### src/rtl/dmem_arb_pkg.sv
// Shared types and constants for the two-requester data memory arbiter.
package dmem_arb_pkg;

  localparam int unsigned NumReq         = 2;
  localparam int unsigned CntW           = 4;
  localparam int unsigned DefaultTimeout = 15;

  // Requester indices as carried in the owner / last-granted registers.
  localparam logic ReqCpu = 1'b0;
  localparam logic ReqDma = 1'b1;

  typedef enum logic [1:0] {
    StIdle,
    StIssue,
    StBusy,
    StResp
  } arb_state_e;

  typedef struct packed {
    logic        write;
    logic [31:0] addr;
    logic [31:0] wdata;
    logic [3:0]  sign_mask;
  } mem_req_t;

  function automatic logic [NumReq-1:0] req_onehot(input logic idx);
    return (idx == ReqDma) ? 2'b10 : 2'b01;
  endfunction

endpackage

### src/rtl/rr_arbiter2.sv
// Combinational 2-way grant: round-robin against the last-granted requester, or fixed
// priority to requester 0 when RoundRobin is 0.
module rr_arbiter2
  import dmem_arb_pkg::*;
#(
  parameter int unsigned RoundRobin = 1
) (
  input  logic [1:0] req_i,
  input  logic       last_i,
  output logic [1:0] gnt_o,
  output logic       idx_o
);

  logic prefer_dma;

  // On contention the DMA side wins only if the CPU was served last.
  assign prefer_dma = (RoundRobin != 0) && (last_i == ReqCpu);

  always_comb begin
    gnt_o = 2'b00;
    idx_o = ReqCpu;
    case (req_i)
      2'b01: begin
        gnt_o = 2'b01;
        idx_o = ReqCpu;
      end
      2'b10: begin
        gnt_o = 2'b10;
        idx_o = ReqDma;
      end
      2'b11: begin
        if (prefer_dma) begin
          gnt_o = 2'b10;
          idx_o = ReqDma;
        end else begin
          gnt_o = 2'b01;
          idx_o = ReqCpu;
        end
      end
      default: begin
        gnt_o = 2'b00;
        idx_o = ReqCpu;
      end
    endcase
  end

endmodule

### src/rtl/data_mem_arbiter.sv
// Arbitrates CPU and DMA accesses onto one data memory port; one transaction in flight,
// completion signalled by the stall line falling, aborted after TIMEOUT busy cycles.
module data_mem_arbiter
  import dmem_arb_pkg::*;
#(
  parameter int unsigned ROUND_ROBIN = 1,
  parameter int unsigned TIMEOUT     = DefaultTimeout
) (
  input  logic        clk_i,
  input  logic        rst_ni,

  input  logic [1:0]  rq_valid_i,
  input  logic        rq0_write_i,
  input  logic        rq1_write_i,
  input  logic [31:0] rq0_addr_i,
  input  logic [31:0] rq1_addr_i,
  input  logic [31:0] rq0_wdata_i,
  input  logic [31:0] rq1_wdata_i,
  input  logic [3:0]  rq0_sign_mask_i,
  input  logic [3:0]  rq1_sign_mask_i,
  output logic [1:0]  rq_ready_o,

  output logic [1:0]  rs_valid_o,
  output logic [31:0] rs_rdata_o,
  output logic        rs_err_o,

  output logic [31:0] mem_addr_o,
  output logic [31:0] mem_write_data_o,
  output logic [3:0]  mem_sign_mask_o,
  output logic        mem_memread_o,
  output logic        mem_memwrite_o,
  input  logic [31:0] mem_read_data_i,
  input  logic        mem_clk_stall_i
);

  localparam logic [CntW-1:0] TimeoutCnt = CntW'(TIMEOUT);

  arb_state_e      state_q, state_d;
  mem_req_t        req_q, req_d, req_sel;
  logic            owner_q, owner_d;
  logic            last_q, last_d;
  logic            seen_q, seen_d;
  logic            err_q, err_d;
  logic [CntW-1:0] cnt_q, cnt_d, cnt_inc;
  logic [31:0]     rdata_q, rdata_d;

  logic [1:0]      gnt;
  logic            gnt_idx;

  rr_arbiter2 #(
    .RoundRobin(ROUND_ROBIN)
  ) u_arb (
    .req_i (rq_valid_i),
    .last_i(last_q),
    .gnt_o (gnt),
    .idx_o (gnt_idx)
  );

  always_comb begin
    if (gnt_idx == ReqDma) begin
      req_sel.write     = rq1_write_i;
      req_sel.addr      = rq1_addr_i;
      req_sel.wdata     = rq1_wdata_i;
      req_sel.sign_mask = rq1_sign_mask_i;
    end else begin
      req_sel.write     = rq0_write_i;
      req_sel.addr      = rq0_addr_i;
      req_sel.wdata     = rq0_wdata_i;
      req_sel.sign_mask = rq0_sign_mask_i;
    end
  end

  assign cnt_inc = cnt_q + CntW'(1);

  always_comb begin
    state_d = state_q;
    req_d   = req_q;
    owner_d = owner_q;
    last_d  = last_q;
    seen_d  = seen_q;
    err_d   = err_q;
    cnt_d   = cnt_q;
    rdata_d = rdata_q;
    unique case (state_q)
      StIdle: begin
        if (|rq_valid_i) begin
          owner_d = gnt_idx;
          req_d   = req_sel;
          state_d = StIssue;
        end
      end
      StIssue: begin
        cnt_d   = '0;
        seen_d  = 1'b0;
        err_d   = 1'b0;
        rdata_d = '0;
        state_d = StBusy;
      end
      StBusy: begin
        cnt_d  = cnt_inc;
        seen_d = seen_q | mem_clk_stall_i;
        // Completion needs a full high-then-low stall sequence; it beats a same-cycle timeout.
        if (seen_q && !mem_clk_stall_i) begin
          rdata_d = req_q.write ? '0 : mem_read_data_i;
          state_d = StResp;
        end else if (cnt_inc == TimeoutCnt) begin
          rdata_d = '0;
          err_d   = 1'b1;
          state_d = StResp;
        end
      end
      StResp: begin
        last_d  = owner_q;
        state_d = StIdle;
      end
      default: state_d = StIdle;
    endcase
  end

  always_ff @(posedge clk_i or negedge rst_ni) begin
    if (!rst_ni) begin
      state_q <= StIdle;
      req_q   <= '0;
      owner_q <= ReqCpu;
      last_q  <= ReqDma;
      seen_q  <= 1'b0;
      err_q   <= 1'b0;
      cnt_q   <= '0;
      rdata_q <= '0;
    end else begin
      state_q <= state_d;
      req_q   <= req_d;
      owner_q <= owner_d;
      last_q  <= last_d;
      seen_q  <= seen_d;
      err_q   <= err_d;
      cnt_q   <= cnt_d;
      rdata_q <= rdata_d;
    end
  end

  // Accept is the only output that looks at inputs directly: grant happens in the IDLE cycle.
  assign rq_ready_o       = (state_q == StIdle) ? gnt : 2'b00;

  assign mem_addr_o       = (state_q != StIdle) ? req_q.addr      : '0;
  assign mem_write_data_o = (state_q != StIdle) ? req_q.wdata     : '0;
  assign mem_sign_mask_o  = (state_q != StIdle) ? req_q.sign_mask : '0;
  assign mem_memread_o    = (state_q == StIssue) && !req_q.write;
  assign mem_memwrite_o   = (state_q == StIssue) &&  req_q.write;

  assign rs_valid_o       = (state_q == StResp) ? req_onehot(owner_q) : 2'b00;
  assign rs_rdata_o       = (state_q == StResp) ? rdata_q : '0;
  assign rs_err_o         = (state_q == StResp) && err_q;

endmodule

### config.mk
export PLATFORM = ihp-sg13g2
export DESIGN_NAME = data_mem_arbiter
export DESIGN_NICKNAME = d
export VERILOG_FILES = /design/src/rtl/dmem_arb_pkg.sv /design/src/rtl/rr_arbiter2.sv /design/src/rtl/data_mem_arbiter.sv
export SDC_FILE = /design/constraint.sdc
export NUM_CORES = 1
export LEC_CHECK = 0
export ABC_AREA = 1
export BUFFER_PORTS_ARGS = -buffer_cell sg13g2_buf_2
export CAP_MARGIN = 20
export CORE_MARGIN = 20
export CORE_UTILIZATION = 50
export CTS_BUF_LIST = sg13g2_buf_8
export DETAILED_ROUTE_END_ITERATION = 8
export HOLD_SLACK_MARGIN = 0.05
export PLACE_DENSITY = 0.85
export SKIP_CTS_REPAIR_TIMING = 1
export SYNTH_ARGS = -nofsm -noshare
export SYNTH_HDL_FRONTEND = slang
export SYNTH_SLANG_ARGS = --single-unit
### constraint.sdc
create_clock -name clk_i -period 1 [get_ports clk_i]
set_input_delay 0.05 -clock clk_i [delete_from_list [all_inputs] [get_ports clk_i]]
set_output_delay 0.05 -clock clk_i [all_outputs]
set_load 0.05 [all_outputs]
# Word level (Yosys, flattened, before mapping)
# Index checks and enable logic that the tools add are counted.
[classes]
mux = 25
addsub = 1
eq_ne = 11
reduce_logical = 14
bitwise_logic = 1
[op_table]
columns = ["operator", "n"]
rows = [
  ["32-bit two-way mux", 6],
  ["69-bit two-way mux", 1],
  ["32-bit one-hot mux with 2 select lines", 1],
  ["2-bit two-way mux", 7],
  ["2-bit equality test, second input constant", 4],
  ["2-bit one-hot mux with 4 select lines", 1],
  ["4-bit one-hot mux with 2 select lines", 1],
  ["2-bit inequality test, second input constant", 3],
  ["1-bit one-hot mux with 2 select lines", 3],
  ["2-bit one-hot mux with 3 select lines", 1],
  ["2-bit AND reduction", 3],
  ["4-bit by 1-bit adder with 4-bit output, second input constant", 1],
  ["2-bit by 1-bit equality test with 1-bit output, second input constant", 2],
  ["4-bit equality test, second input constant", 1],
  ["1-bit logical AND", 4],
  ["4-bit two-way mux", 1],
  ["2-bit nonzero test", 2],
  ["1-bit two-way mux", 3],
  ["3-bit inequality test, second input constant", 1],
  ["3-bit AND reduction", 1],
  ["1-bit logical NOT", 2],
  ["2-bit logical NOT", 1],
  ["2-bit OR reduction", 1],
  ["1-bit bitwise OR", 1],
]
[word_totals]
output_inout_bits = 107
in_bits = 175
regBits = 111
word_cells = 63

# Depth between registers and ports, before layout
# Gate-level depths: netlist (run 1).
[depth]
word_depth = 5
mapped_depth = 8
ltp_nobuf = 8

# Hierarchy
# A second synthesis (run 1) with hierarchy kept.
[unflattened]
hier_cells = 766
area_unflattened_um2 = 10792.0
[modules_own_cells]
columns = ["mod", "seq_area_each_um2", "area_per_inst_um2", "cells_per_inst", "n_inst"]
rows = [
  ["data_mem_arbiter", 5437.8, 10730.3, 760, 1],
  ["rr_arbiter2", 0.0, 61.7, 6, 1],
]

# Worst setup path after synthesis (run 1)
# OpenSTA, ideal clock, no wires.
[synth_timing]
path_kind = "register -> register"
from = "register state_q[0]"
to = "register owner_q"
path_buffers = 3
arrival_ns = 1.061
synth_period_minus_slack_ns = 1.183
required_time_ns = 0.878
stages_incl_launch_ff = 8
setup_ns = 0.122
path_slack_ns = -0.183
cell_sequence = "dfrbpq_1 nor2_2 buf_4 o21ai_1 buf_4 buf_8 nor2_1 a21o_1"
[synth_between]
elab_chain_len = 2
[synth_rtl]
columns = ["element", "line", "rtl"]
rows = [
  ["start, declared", "data_mem_arbiter.sv:38", "arb_state_e state_q, state_d;"],
  ["start signal, assigned", "data_mem_arbiter.sv:122", "state_q <= StIdle;"],
  ["start signal, assigned", "data_mem_arbiter.sv:131", "state_q <= state_d;"],
  ["2-bit logical NOT", "data_mem_arbiter.sv:84", "unique case (state_q)"],
  ["2-bit AND reduction (no source line)", "--", ""],
  ["end signal, assigned", "data_mem_arbiter.sv:124", "owner_q <= ReqCpu;"],
  ["end signal, assigned", "data_mem_arbiter.sv:133", "owner_q <= owner_d;"],
  ["end, declared", "data_mem_arbiter.sv:40", "logic owner_q, owner_d;"],
]
# No other way between the ends.
# A chain may end at the register's enable or synchronous reset.

# Worst setup path after layout (run 1)
[layout_timing]
from = "register state_q[1]"
to = "register req_q[37] (netlist name)"
[layout_between]
elab_chain_len = 2
[layout_rtl]
columns = ["element", "line", "rtl"]
rows = [
  ["2-bit logical NOT", "data_mem_arbiter.sv:84", ""],
  ["2-bit AND reduction (no source line)", "--", ""],
  ["end signal, assigned", "data_mem_arbiter.sv:132", "req_q <= req_d;"],
  ["end, declared", "data_mem_arbiter.sv:39", "mem_req_t req_q, req_d, req_sel;"],
]
# No other way between the ends.

==> impl_metrics.env, run 1 <==
export IMPL_final_max_slew_viol_count=0
export IMPL_synth_cell_types=20
export IMPL_drv_cap=0
export IMPL_drtIter0Drc=1099
export IMPL_crit_required_ns=1.09
export IMPL_synth_top_cell_area_share_pct=52.6
export IMPL_rows=37
export IMPL_synth_mux_area_share_pct=0
export IMPL_dieArea_mm2=0.0338
export IMPL_start_util_pct=51.5
export IMPL_grt_max_degree=17
export IMPL_pwr_share_comb_pct=58.3
export IMPL_htreeDepth=4
export IMPL_p_seq_share_pct=32.9
export IMPL_worstPathArrival_ns=1.34
export IMPL_place_gp_congestion=0.645
export IMPL_routed_via_density=6.70
export IMPL_max_slew_margin_rel_pct=89.1
export IMPL_clk_latency_ns=0.24
export IMPL_cpPeakStageDelay_ns=0.21
export IMPL_grt_first_pass_wirelength_um=39600
export IMPL_wire_per_inst_um=39.1
export IMPL_drc=0
export IMPL_routed_wl_um=47900
export IMPL_start_kind="register"
export IMPL_boundaryPins=282
export IMPL_finalWorstSetupSlack_ns=-0.241
export IMPL_syn2layout_area_growth_pct=81.2
export IMPL_antenna_found_initial=0
export IMPL_synth_area_mm2=0.0103
export IMPL_fin_crit_ns=1.24
export IMPL_cts_root_buf="buf_8"
export IMPL_rsz0062_at_grt="yes"
export IMPL_synth_top_cells_by_area="dfrbpq_1 53%, nand2_1 11%, a22oi_1 7.3%"
export IMPL_critPathCaptureType="register"
export IMPL_fillCellCount=330
export IMPL_post_route_period_util_pct=124
export IMPL_tap_cells=0
export IMPL_io_buffers=281
export IMPL_hp_class="in -> reg"
export IMPL_synth_most_common_cell="nand2_1"
export IMPL_tns_ns=-11.66
export IMPL_preCtsSetupSlack_ns=-0.0300
export IMPL_grt_overflow=0
export IMPL_drv_fanout=1
export IMPL_ys_ff_latch=111
export IMPL_dr_total_vias=8209
export IMPL_timing_fmax_mhz=806
export IMPL_power_switching_w=0.0107
export IMPL_cts_tree="done"
export IMPL_p_sw_share_pct=39.4
export IMPL_synth_area_per_cell_um2=14.9
export IMPL_max_vdd_ir_drop_mv=18.5
export IMPL_synth_compound_area_share_pct=14.4
export IMPL_yosys_area_top_type="dfrbpq_1"
export IMPL_path_clk_slew_ns=0.03
export IMPL_final_antenna_net_count=0
export IMPL_ys_top_cells_by_count="158 x nand2_1, 111 x dfrbpq_1, 79 x nor2_1"
export IMPL_die_x_um=184
export IMPL_powerDensity_mw_per_mm2=1450
export IMPL_synthesis_nets=868
export IMPL_netlist_instances=693
export IMPL_hpwl_um=22900
export IMPL_status="finished, violations left"
export IMPL_report_final_setup_viol=188
export IMPL_path_cells="nor2_2 > o21ai_1 > buf_4 > buf_8 > buf_1 > a21oi_1 > a22oi_1"
export IMPL_synth_comb_area_leader="simple AND/OR/NAND/NOR gates"
export IMPL_seq_area_mm2=0.00544
export IMPL_skew_ns=0.0111
export IMPL_yosys_area_share_simple_pct=22.9
export IMPL_leakage_nw=375
export IMPL_num_nets_final=1401
export IMPL_layout_drive_gt1_share_pct=42.0
export IMPL_violations="fanout limit, setup timing"
export IMPL_ys_warn_count=1
export IMPL_synthXorXnorAreaFrac_pct=0
export IMPL_clkPwrFrac_pct=8.8
export IMPL_critPathKind="reg -> reg"
export IMPL_core_area_mm2=0.0201
export IMPL_p_total_w=0.0271
export IMPL_path_max_fanout=8
export IMPL_insertedDiodeCount=0
export IMPL_critPathSlowestCell="dfrbpq_2"
export IMPL_hold_viol=0
export IMPL_cts_sinks=111
export IMPL_grt_pass1_vias=5728
export IMPL_multi_input_area_mm2=0.00423
export IMPL_yosysSeqAreaShare_pct=52.6
export IMPL_dr_pass1_iters=5
export IMPL_die_h_um=184
export IMPL_worst_pin_slew_ns=0.274
export IMPL_cts_inserted_buffers=17
export IMPL_clockBufferDepth=2
export IMPL_synth_top_flop_cell="dfrbpq_1"
export IMPL_p_int_w=0.0164
export IMPL_grt_usage_pct=10.4
## placed cells by master, fill, tap and decap left out
cell,netlist,routed
a21o_1,1,1
a21oi_1,73,65
a21oi_2,1,9
a22oi_1,70,70
buf_1,14,47
buf_16,0,8
buf_2,12,212
buf_4,17,31
buf_8,6,129
dfrbpq_1,111,108
dfrbpq_2,0,3
dlygate4sd3_1,0,153
inv_1,77,77
inv_2,4,4
inv_4,0,1
nand2_1,158,147
nand2_2,23,34
nand2b_1,1,1
nand3_1,2,2
nand3b_1,1,1
nor2_1,79,24
nor2_2,5,60
nor2b_1,34,11
nor2b_2,0,23
o21ai_1,4,4
## final cells by class
type,instances,area share [%]
inverters,81,2.42
flip-flops and latches,111,29.0
multi-input cells,452,22.5
clock inverters,1,0.0290
repair buffers,563,43.8
clock buffers,17,2.14
## critical path: cells and delay by family, from the launching register on
| family | cells | cell delay, ns |
|---|---|---|
| compound gates | 3 | 0.40 |
| simple gates | 1 | 0.11 |
| buf+inv | 3 | 0.38 |
| flops | 1 | 0.21 |
## flip-flops by register name, indices dropped and copies added, names as in the netlist
register	count
err_q	1
cnt_q	4
req_q	69
state_q	2
seen_q	1
owner_q	1
last_q	1
rdata_q	32
## power by group through the flow
| stage | registers [W] | clock network, W | logic (W) |
|---|---|---|---|
| floorplan | 0.00863 | 0 | 0.00670 |
| CTS | 0.00869 | 0.00228 | 0.00975 |
| global route | 0.00898 | 0.00249 | 0.0164 |
| finish | 0.00892 | 0.00239 | 0.0158 |
| global placement | 0.00868 | 0 | 0.00958 |
| detailed placement | 0.00875 | 0 | 0.00972 |
## kinds of logic after synthesis
group,count (synthesis)
and+or+nand+nor,303
AOI/OAI and AO/OA,149
buffers and inverters,130
DFF,111
## metrics by stage
stage               util [%]  hold slack (ns)  area, um2  cells
global route            93.4           0.0402      18700   1225
finish                  93.4           0.0507      18700   1225
CTS                     68.7          -0.0263      13800   1040
global placement        66.6            0.218      13400   1022
floorplan                  -            0.146      10300    693
detailed placement      66.6            0.221      13400   1022
## worst paths after layout
| kind | endpoint | slack, ns | cells after the start | from |
|---|---|---|---|---|
| min in group asynchronous | req_q[0] | 0.11 | 1 | rst_ni |
| min | req_q[68] | 0.05 | 3 | rq1_write_i |
| max reg2reg | req_q[37] | -0.24 | 7 | state_q[1] |
| min reg2reg | rdata_q[27] | 0.29 | 2 | rdata_q[27] |
| max | req_q[37] | -0.24 | 7 | state_q[1] |
| max in group asynchronous | req_q[21] | 0.39 | 3 | rst_ni |
## layer usage
| metal | share of wire (%) | routed length (um) | global-route usage, % |
|---|---|---|---|
| Metal2 | 45 | 21800 | 25.2 |
| Metal3 | 37 | 17900 | 17.2 |
| Metal4 | 17 | 8010 | 0 |
| Metal5 | 0.32 | 153 | 0 |
(Power assumes the default switching activity.)
==> run 2: changes to the inputs <==
CORE_MARGIN = 22   (was 20)
==> impl_metrics.env, run 2 (synthesis results as in run 1) <==
export IMPL_status="finished, violations left"
export IMPL_violations="fanout limit, setup timing"
export IMPL_report_final_setup_viol=200
export IMPL_antenna_found_initial=0
export IMPL_fin_util_pct=95.7
export IMPL_dr_total_vias=8349
export IMPL_min_from="rq1_addr_i[31]"
export IMPL_critPathKind="reg -> out"
export IMPL_path_cells="buf_1 > nand2_1 > buf_4 > buf_8 > nor2b_1 > buf_4"
export IMPL_boundaryPins=282
export IMPL_critPathSlowestCell="dfrbpq_2"
export IMPL_rsz0062_at_grt="yes"
export IMPL_grt_use_metal2_pct=23.9
export IMPL_drc=0
export IMPL_layout_drive_gt1_share_pct=45.3
export IMPL_grt_pass1_vias=5913
export IMPL_fin_area_mm2=0.0192
export IMPL_timing_fmax_mhz=877
export IMPL_worst_pin_slew_ns=0.250
export IMPL_finalWorstSetupSlack_ns=-0.141
export IMPL_place_gp_congestion=0.640
export IMPL_syn2layout_area_growth_pct=85.7
export IMPL_htreeDepth=4
export IMPL_rows=37
export IMPL_post_dp_cell_area_mm2=0.0134
export IMPL_reg2reg_depth=9
export IMPL_grt_overflow=0
export IMPL_drv_fanout=1
export IMPL_fillCellCount=299
export IMPL_busiest_layer="Metal2"
export IMPL_reg2reg_to="rdata_q[24]"
export IMPL_dieArea_mm2=0.0353
export IMPL_grt_usage_pct=10.2
export IMPL_critPathCaptureType="output port"
export IMPL_use_metal3_pct=17.5
export IMPL_hp_class="in -> reg"
export IMPL_max_slew_margin_rel_pct=90.0
export IMPL_powerDensity_mw_per_mm2=1420
export IMPL_cpMostUsedCell="buf_4"
export IMPL_post_route_period_util_pct=114
export IMPL_path_buf_inv=4
export IMPL_num_nets_final=1415
export IMPL_core_area_mm2=0.0201
export IMPL_grt_first_pass_wirelength_um=41100
export IMPL_final_antenna_net_count=0
export IMPL_wire_per_inst_um=39.5
export IMPL_start_util_pct=51.5
export IMPL_largest_register="req_q"
export IMPL_path_max_fanout=8
export IMPL_cts_sinks=111
export IMPL_worstPathArrival_ns=1.09
export IMPL_r2r_start="state_q[1]"
export IMPL_finalNonFillerCells=1239
export IMPL_crit_required_ns=0.95
export IMPL_dr_pass1_iters=5
export IMPL_path_delay_family="buffers and inverters"
export IMPL_grt_max_degree=17
export IMPL_die_x_um=188
export IMPL_reg_largest_list="req_q x69, rdata_q x32, cnt_q x4"
export IMPL_path_clk_slew_ns=0.04
export IMPL_grtUsagemetal4_pct=0
export IMPL_max_vdd_ir_drop_mv=23.1
export IMPL_routed_wl_um=49000
export IMPL_die_h_um=188
export IMPL_tap_cells=0
export IMPL_insertedDiodeCount=0
export IMPL_leakage_nw=360
export IMPL_layout_common_cells="201 x buf_2, 160 x dlygate4sd3_1, 136 x buf_8"
export IMPL_drv_cap=0
export IMPL_start_kind="register"
export IMPL_final_max_slew_viol_count=0
export IMPL_min_path_cells=3
export IMPL_reg2reg_slack_ns=-0.13
export IMPL_fin_crit_ns=1.14
export IMPL_layout_commonest_cell="buf_2"
export IMPL_routed_via_density=6.74
export IMPL_cts_tree="done"
export IMPL_clk_latency_ns=0.23
export IMPL_cts_root_buf="buf_8"
export IMPL_tns_ns=-14.63
export IMPL_skew_ns=0.00577
export IMPL_clockBufferDepth=2
export IMPL_largest_register_ffs=69
export IMPL_cts_inserted_buffers=17
export IMPL_hold_end="req_q[67]"
export IMPL_hpwl_um=23200
export IMPL_drtIter0Drc=927
export IMPL_hold_viol=0
export IMPL_dp_cells=1038
export IMPL_io_buffers=281
export IMPL_cpPeakStageDelay_ns=0.21
-- run 2: changes by cell type in the layout (fill, tap and decap cells not counted), moves of 2 or more --
cell           previous run  this run
dlygate4sd3_1           153       160
a21oi_2                   9        25
buf_16                    8         6
buf_8                   129       136
nor2_2                   60        48
nor2_1                   24        36
nand2_1                 147       118
buf_4                    31        47
nor2b_2                  23        28
nor2b_1                  11         6
a21oi_1                  65        49
buf_1                    47        44
buf_2                   212       201
nand2_2                  34        63
-- run 2: worst register-to-register path, stage delays in order, from the launching register on --
cell and delay [ns]:
dfrbpq_2 0.21, buf_1 0.09, inv_2 0.04, nor2_2 0.13
nand2_2 0.09, nor2_2 0.13, buf_8 0.13, buf_16 0.09
nand2_2 0.06, nand2_2 0.04
-- run 2: worst max path at each step --
stage / start / to / slack (ns) / cells after the start
after floorplan: state_q[0] / owner_q / 0.002 / 7
after global placement: last_q / req_q[45] / 0.03 / 7
after detailed placement: last_q / req_q[38] / -0.01 / 6
after CTS: state_q[1] / mem_addr_o[7] / -0.21 / 6
after global routing: state_q[1] / rdata_q[27] / -0.19 / 9
final: state_q[1] / rs_rdata_o[24] / -0.14 / 6
-- run 2: layer usage --
layer | up-vias | routed length [um]
Metal2 | 4075 | 23100
Metal5 | - | 94
Metal4 | 22 | 6940
Metal1 | 3405 | -
Metal3 | 847 | 18900
-- run 2: per-stage QoR --
stage | hold WS, ns | setup WS (ns) | power, W
finish | 0.0574 | -0.141 | 0.0272
global route | 0.0271 | -0.194 | 0.0280
CTS | -0.0314 | -0.211 | 0.0208
detailed placement | 0.220 | -0.0106 | 0.0185
global placement | 0.216 | 0.0251 | 0.0183
floorplan | 0.146 | 0.00220 | 0.0153
-- run 2: area by class of cell --
cell class              count  area [um2]  area share [%]
clock buffers              17         401            2.09
clock inverters             1        5.44          0.0283
inverters                  81         452            2.35
multi-input cells         452        4390            22.9
flip-flops and latches    111        5440            28.3
repair buffers            577        8520            44.3
-- run 2: power by group --
group          internal [W]  total, W  switching [W]
Sequential          0.00833   0.00894       0.000610
Combinational       0.00690    0.0158        0.00893
Clock               0.00125   0.00242        0.00117
==> run 3: changes to the inputs <==
==> constraint.sdc (replaced) <==
create_clock -name clk_i -period 1 [get_ports clk_i]
set_input_delay 0.1 -clock clk_i [delete_from_list [all_inputs] [get_ports clk_i]]
set_output_delay 0.1 -clock clk_i [all_outputs]
set_load 0.05 [all_outputs]
==> impl_metrics.env, run 3 (synthesis results as in run 1) <==
export IMPL_place_gp_congestion=0.632
export IMPL_reg2reg_to="req_q[57]"
export IMPL_hold_end="req_q[55]"
export IMPL_grt_usage_pct=10.7
export IMPL_worst_pin_slew_ns=0.227
export IMPL_routed_via_density=6.55
export IMPL_dr_total_vias=7552
export IMPL_drc=0
export IMPL_report_final_setup_viol=179
export IMPL_layout_drive_gt1_share_pct=52.4
export IMPL_rows=37
export IMPL_reg2reg_depth=8
export IMPL_core_area_mm2=0.0201
export IMPL_wire_per_inst_um=38.1
export IMPL_num_nets_final=1329
export IMPL_cts_tree="done"
export IMPL_powerDensity_mw_per_mm2=1500
export IMPL_htreeDepth=4
export IMPL_clockBufferDepth=2
export IMPL_status="finished, violations left"
export IMPL_drv_fanout=1
export IMPL_insertedDiodeCount=0
export IMPL_drtIter0Drc=785
export IMPL_layout_common_cells="204 x buf_2, 148 x buf_8, 109 x dfrbpq_1"
export IMPL_wl_metal4_um=5230
export IMPL_hpwl_um=24300
export IMPL_cts_root_buf="buf_8"
export IMPL_largest_register="req_q"
export IMPL_start_util_pct=51.5
export IMPL_layout_commonest_cell="buf_2"
export IMPL_max_vdd_ir_drop_mv=18.7
export IMPL_max_slew_margin_rel_pct=90.9
export IMPL_dr_pass1_iters=5
export IMPL_post_route_period_util_pct=117
export IMPL_wirelength_metal2_um=21800
export IMPL_wl_metal3_um=16800
export IMPL_hp_class="in -> reg"
export IMPL_p_total_w=0.0273
export IMPL_cts_inserted_buffers=17
export IMPL_final_max_slew_viol_count=0
export IMPL_grt_overflow=0
export IMPL_io_buffers=281
export IMPL_die_h_um=188
export IMPL_min_path_cells=3
export IMPL_rsz0062_at_grt="yes"
export IMPL_tap_cells=0
export IMPL_leakage_nw=383
export IMPL_r2r_start="state_q[0]"
export IMPL_hold_viol=0
export IMPL_critPathKind="reg -> reg"
export IMPL_die_x_um=188
export IMPL_tns_ns=-10.20
export IMPL_preCtsSetupSlack_ns=-0.0410
export IMPL_dieArea_mm2=0.0353
export IMPL_grt_first_pass_wirelength_um=42900
export IMPL_boundaryPins=282
export IMPL_fillCellCount=451
export IMPL_routed_wl_um=43900
export IMPL_grt_max_degree=17
export IMPL_grt_pass1_vias=5980
export IMPL_syn2layout_area_growth_pct=76.0
export IMPL_violations="fanout limit, setup timing"
export IMPL_final_antenna_net_count=0
export IMPL_min_from="rq0_addr_i[19]"
export IMPL_drv_cap=0
export IMPL_cts_sinks=111
export IMPL_critPathCaptureType="register"
export IMPL_skew_ns=0.00810
export IMPL_largest_register_ffs=69
export IMPL_path_clk_slew_ns=0.04
export IMPL_path_max_fanout=7
export IMPL_reg_largest_list="req_q x69, rdata_q x32, cnt_q x4"
export IMPL_finalWorstSetupSlack_ns=-0.167
export IMPL_reg2reg_slack_ns=-0.17
export IMPL_crit_required_ns=1.10
export IMPL_worstPathArrival_ns=1.26
export IMPL_start_kind="register"
export IMPL_clk_latency_ns=0.23
export IMPL_antenna_found_initial=0
export IMPL_fin_crit_ns=1.17
export IMPL_timing_fmax_mhz=857
[run 3: power breakdown]
part	internal [W]	total [W]	switching, W
Combinational	0.00729	0.0161	0.00884
Clock	0.00125	0.00237	0.00112
Sequential	0.00833	0.00885	0.000525
Total	0.0169	0.0273	0.0105
[run 3: worst max-delay path by stage]
stage                     startpoint              endpoint  slack [ns]  cells past startpoint
final                     state_q[0]             req_q[57]       -0.17                      8
after global routing      state_q[1]             req_q[64]       -0.23                      8
after CTS                 state_q[0]  mem_write_data_o[20]       -0.29                      6
after detailed placement  state_q[0]  mem_write_data_o[20]       -0.04                      6
after global placement    state_q[1]           rdata_q[31]        0.05                      8
after floorplan           state_q[0]               owner_q       0.002                      7
[run 3: worst max-delay path, stage by stage (launching register included)]
cell,delay [ns]
dfrbpq_2,0.20
nor2_2,0.09
o21ai_1,0.10
buf_8,0.10
buf_4,0.11
buf_8,0.10
buf_2,0.11
a21oi_1,0.12
a22oi_1,0.09
[run 3: metal layers]
layer | track usage (%) | up-vias | share of wire (%)
Metal5 | 0 | - | 0.14
Metal4 | 0.201 | 14 | 12
Metal3 | 17.7 | 664 | 38
Metal2 | 25.9 | 3638 | 50
Metal1 | - | 3236 | -
[run 3: stage by stage]
stage	std cells	instance area, um2	utilization [%]	hold slack [ns]
floorplan	693	10300	-	0.196
global placement	1040	13600	68.0	0.265
detailed placement	1041	13600	68.0	0.268
CTS	1059	14100	70.0	0.0199
global route	1153	18200	90.7	0.0479
finish	1153	18200	90.7	0.0444
[run 3: area by class of cell]
type	count	area [um2]	share of cell area [%]
Clock buffer	17	401	2.20
Clock inverter	1	5.44	0.0299
Timing Repair Buffer	491	7370	40.5
Multi-Input combinational cell	452	4540	24.9
Sequential cell	111	5440	29.9
Inverter	81	452	2.48
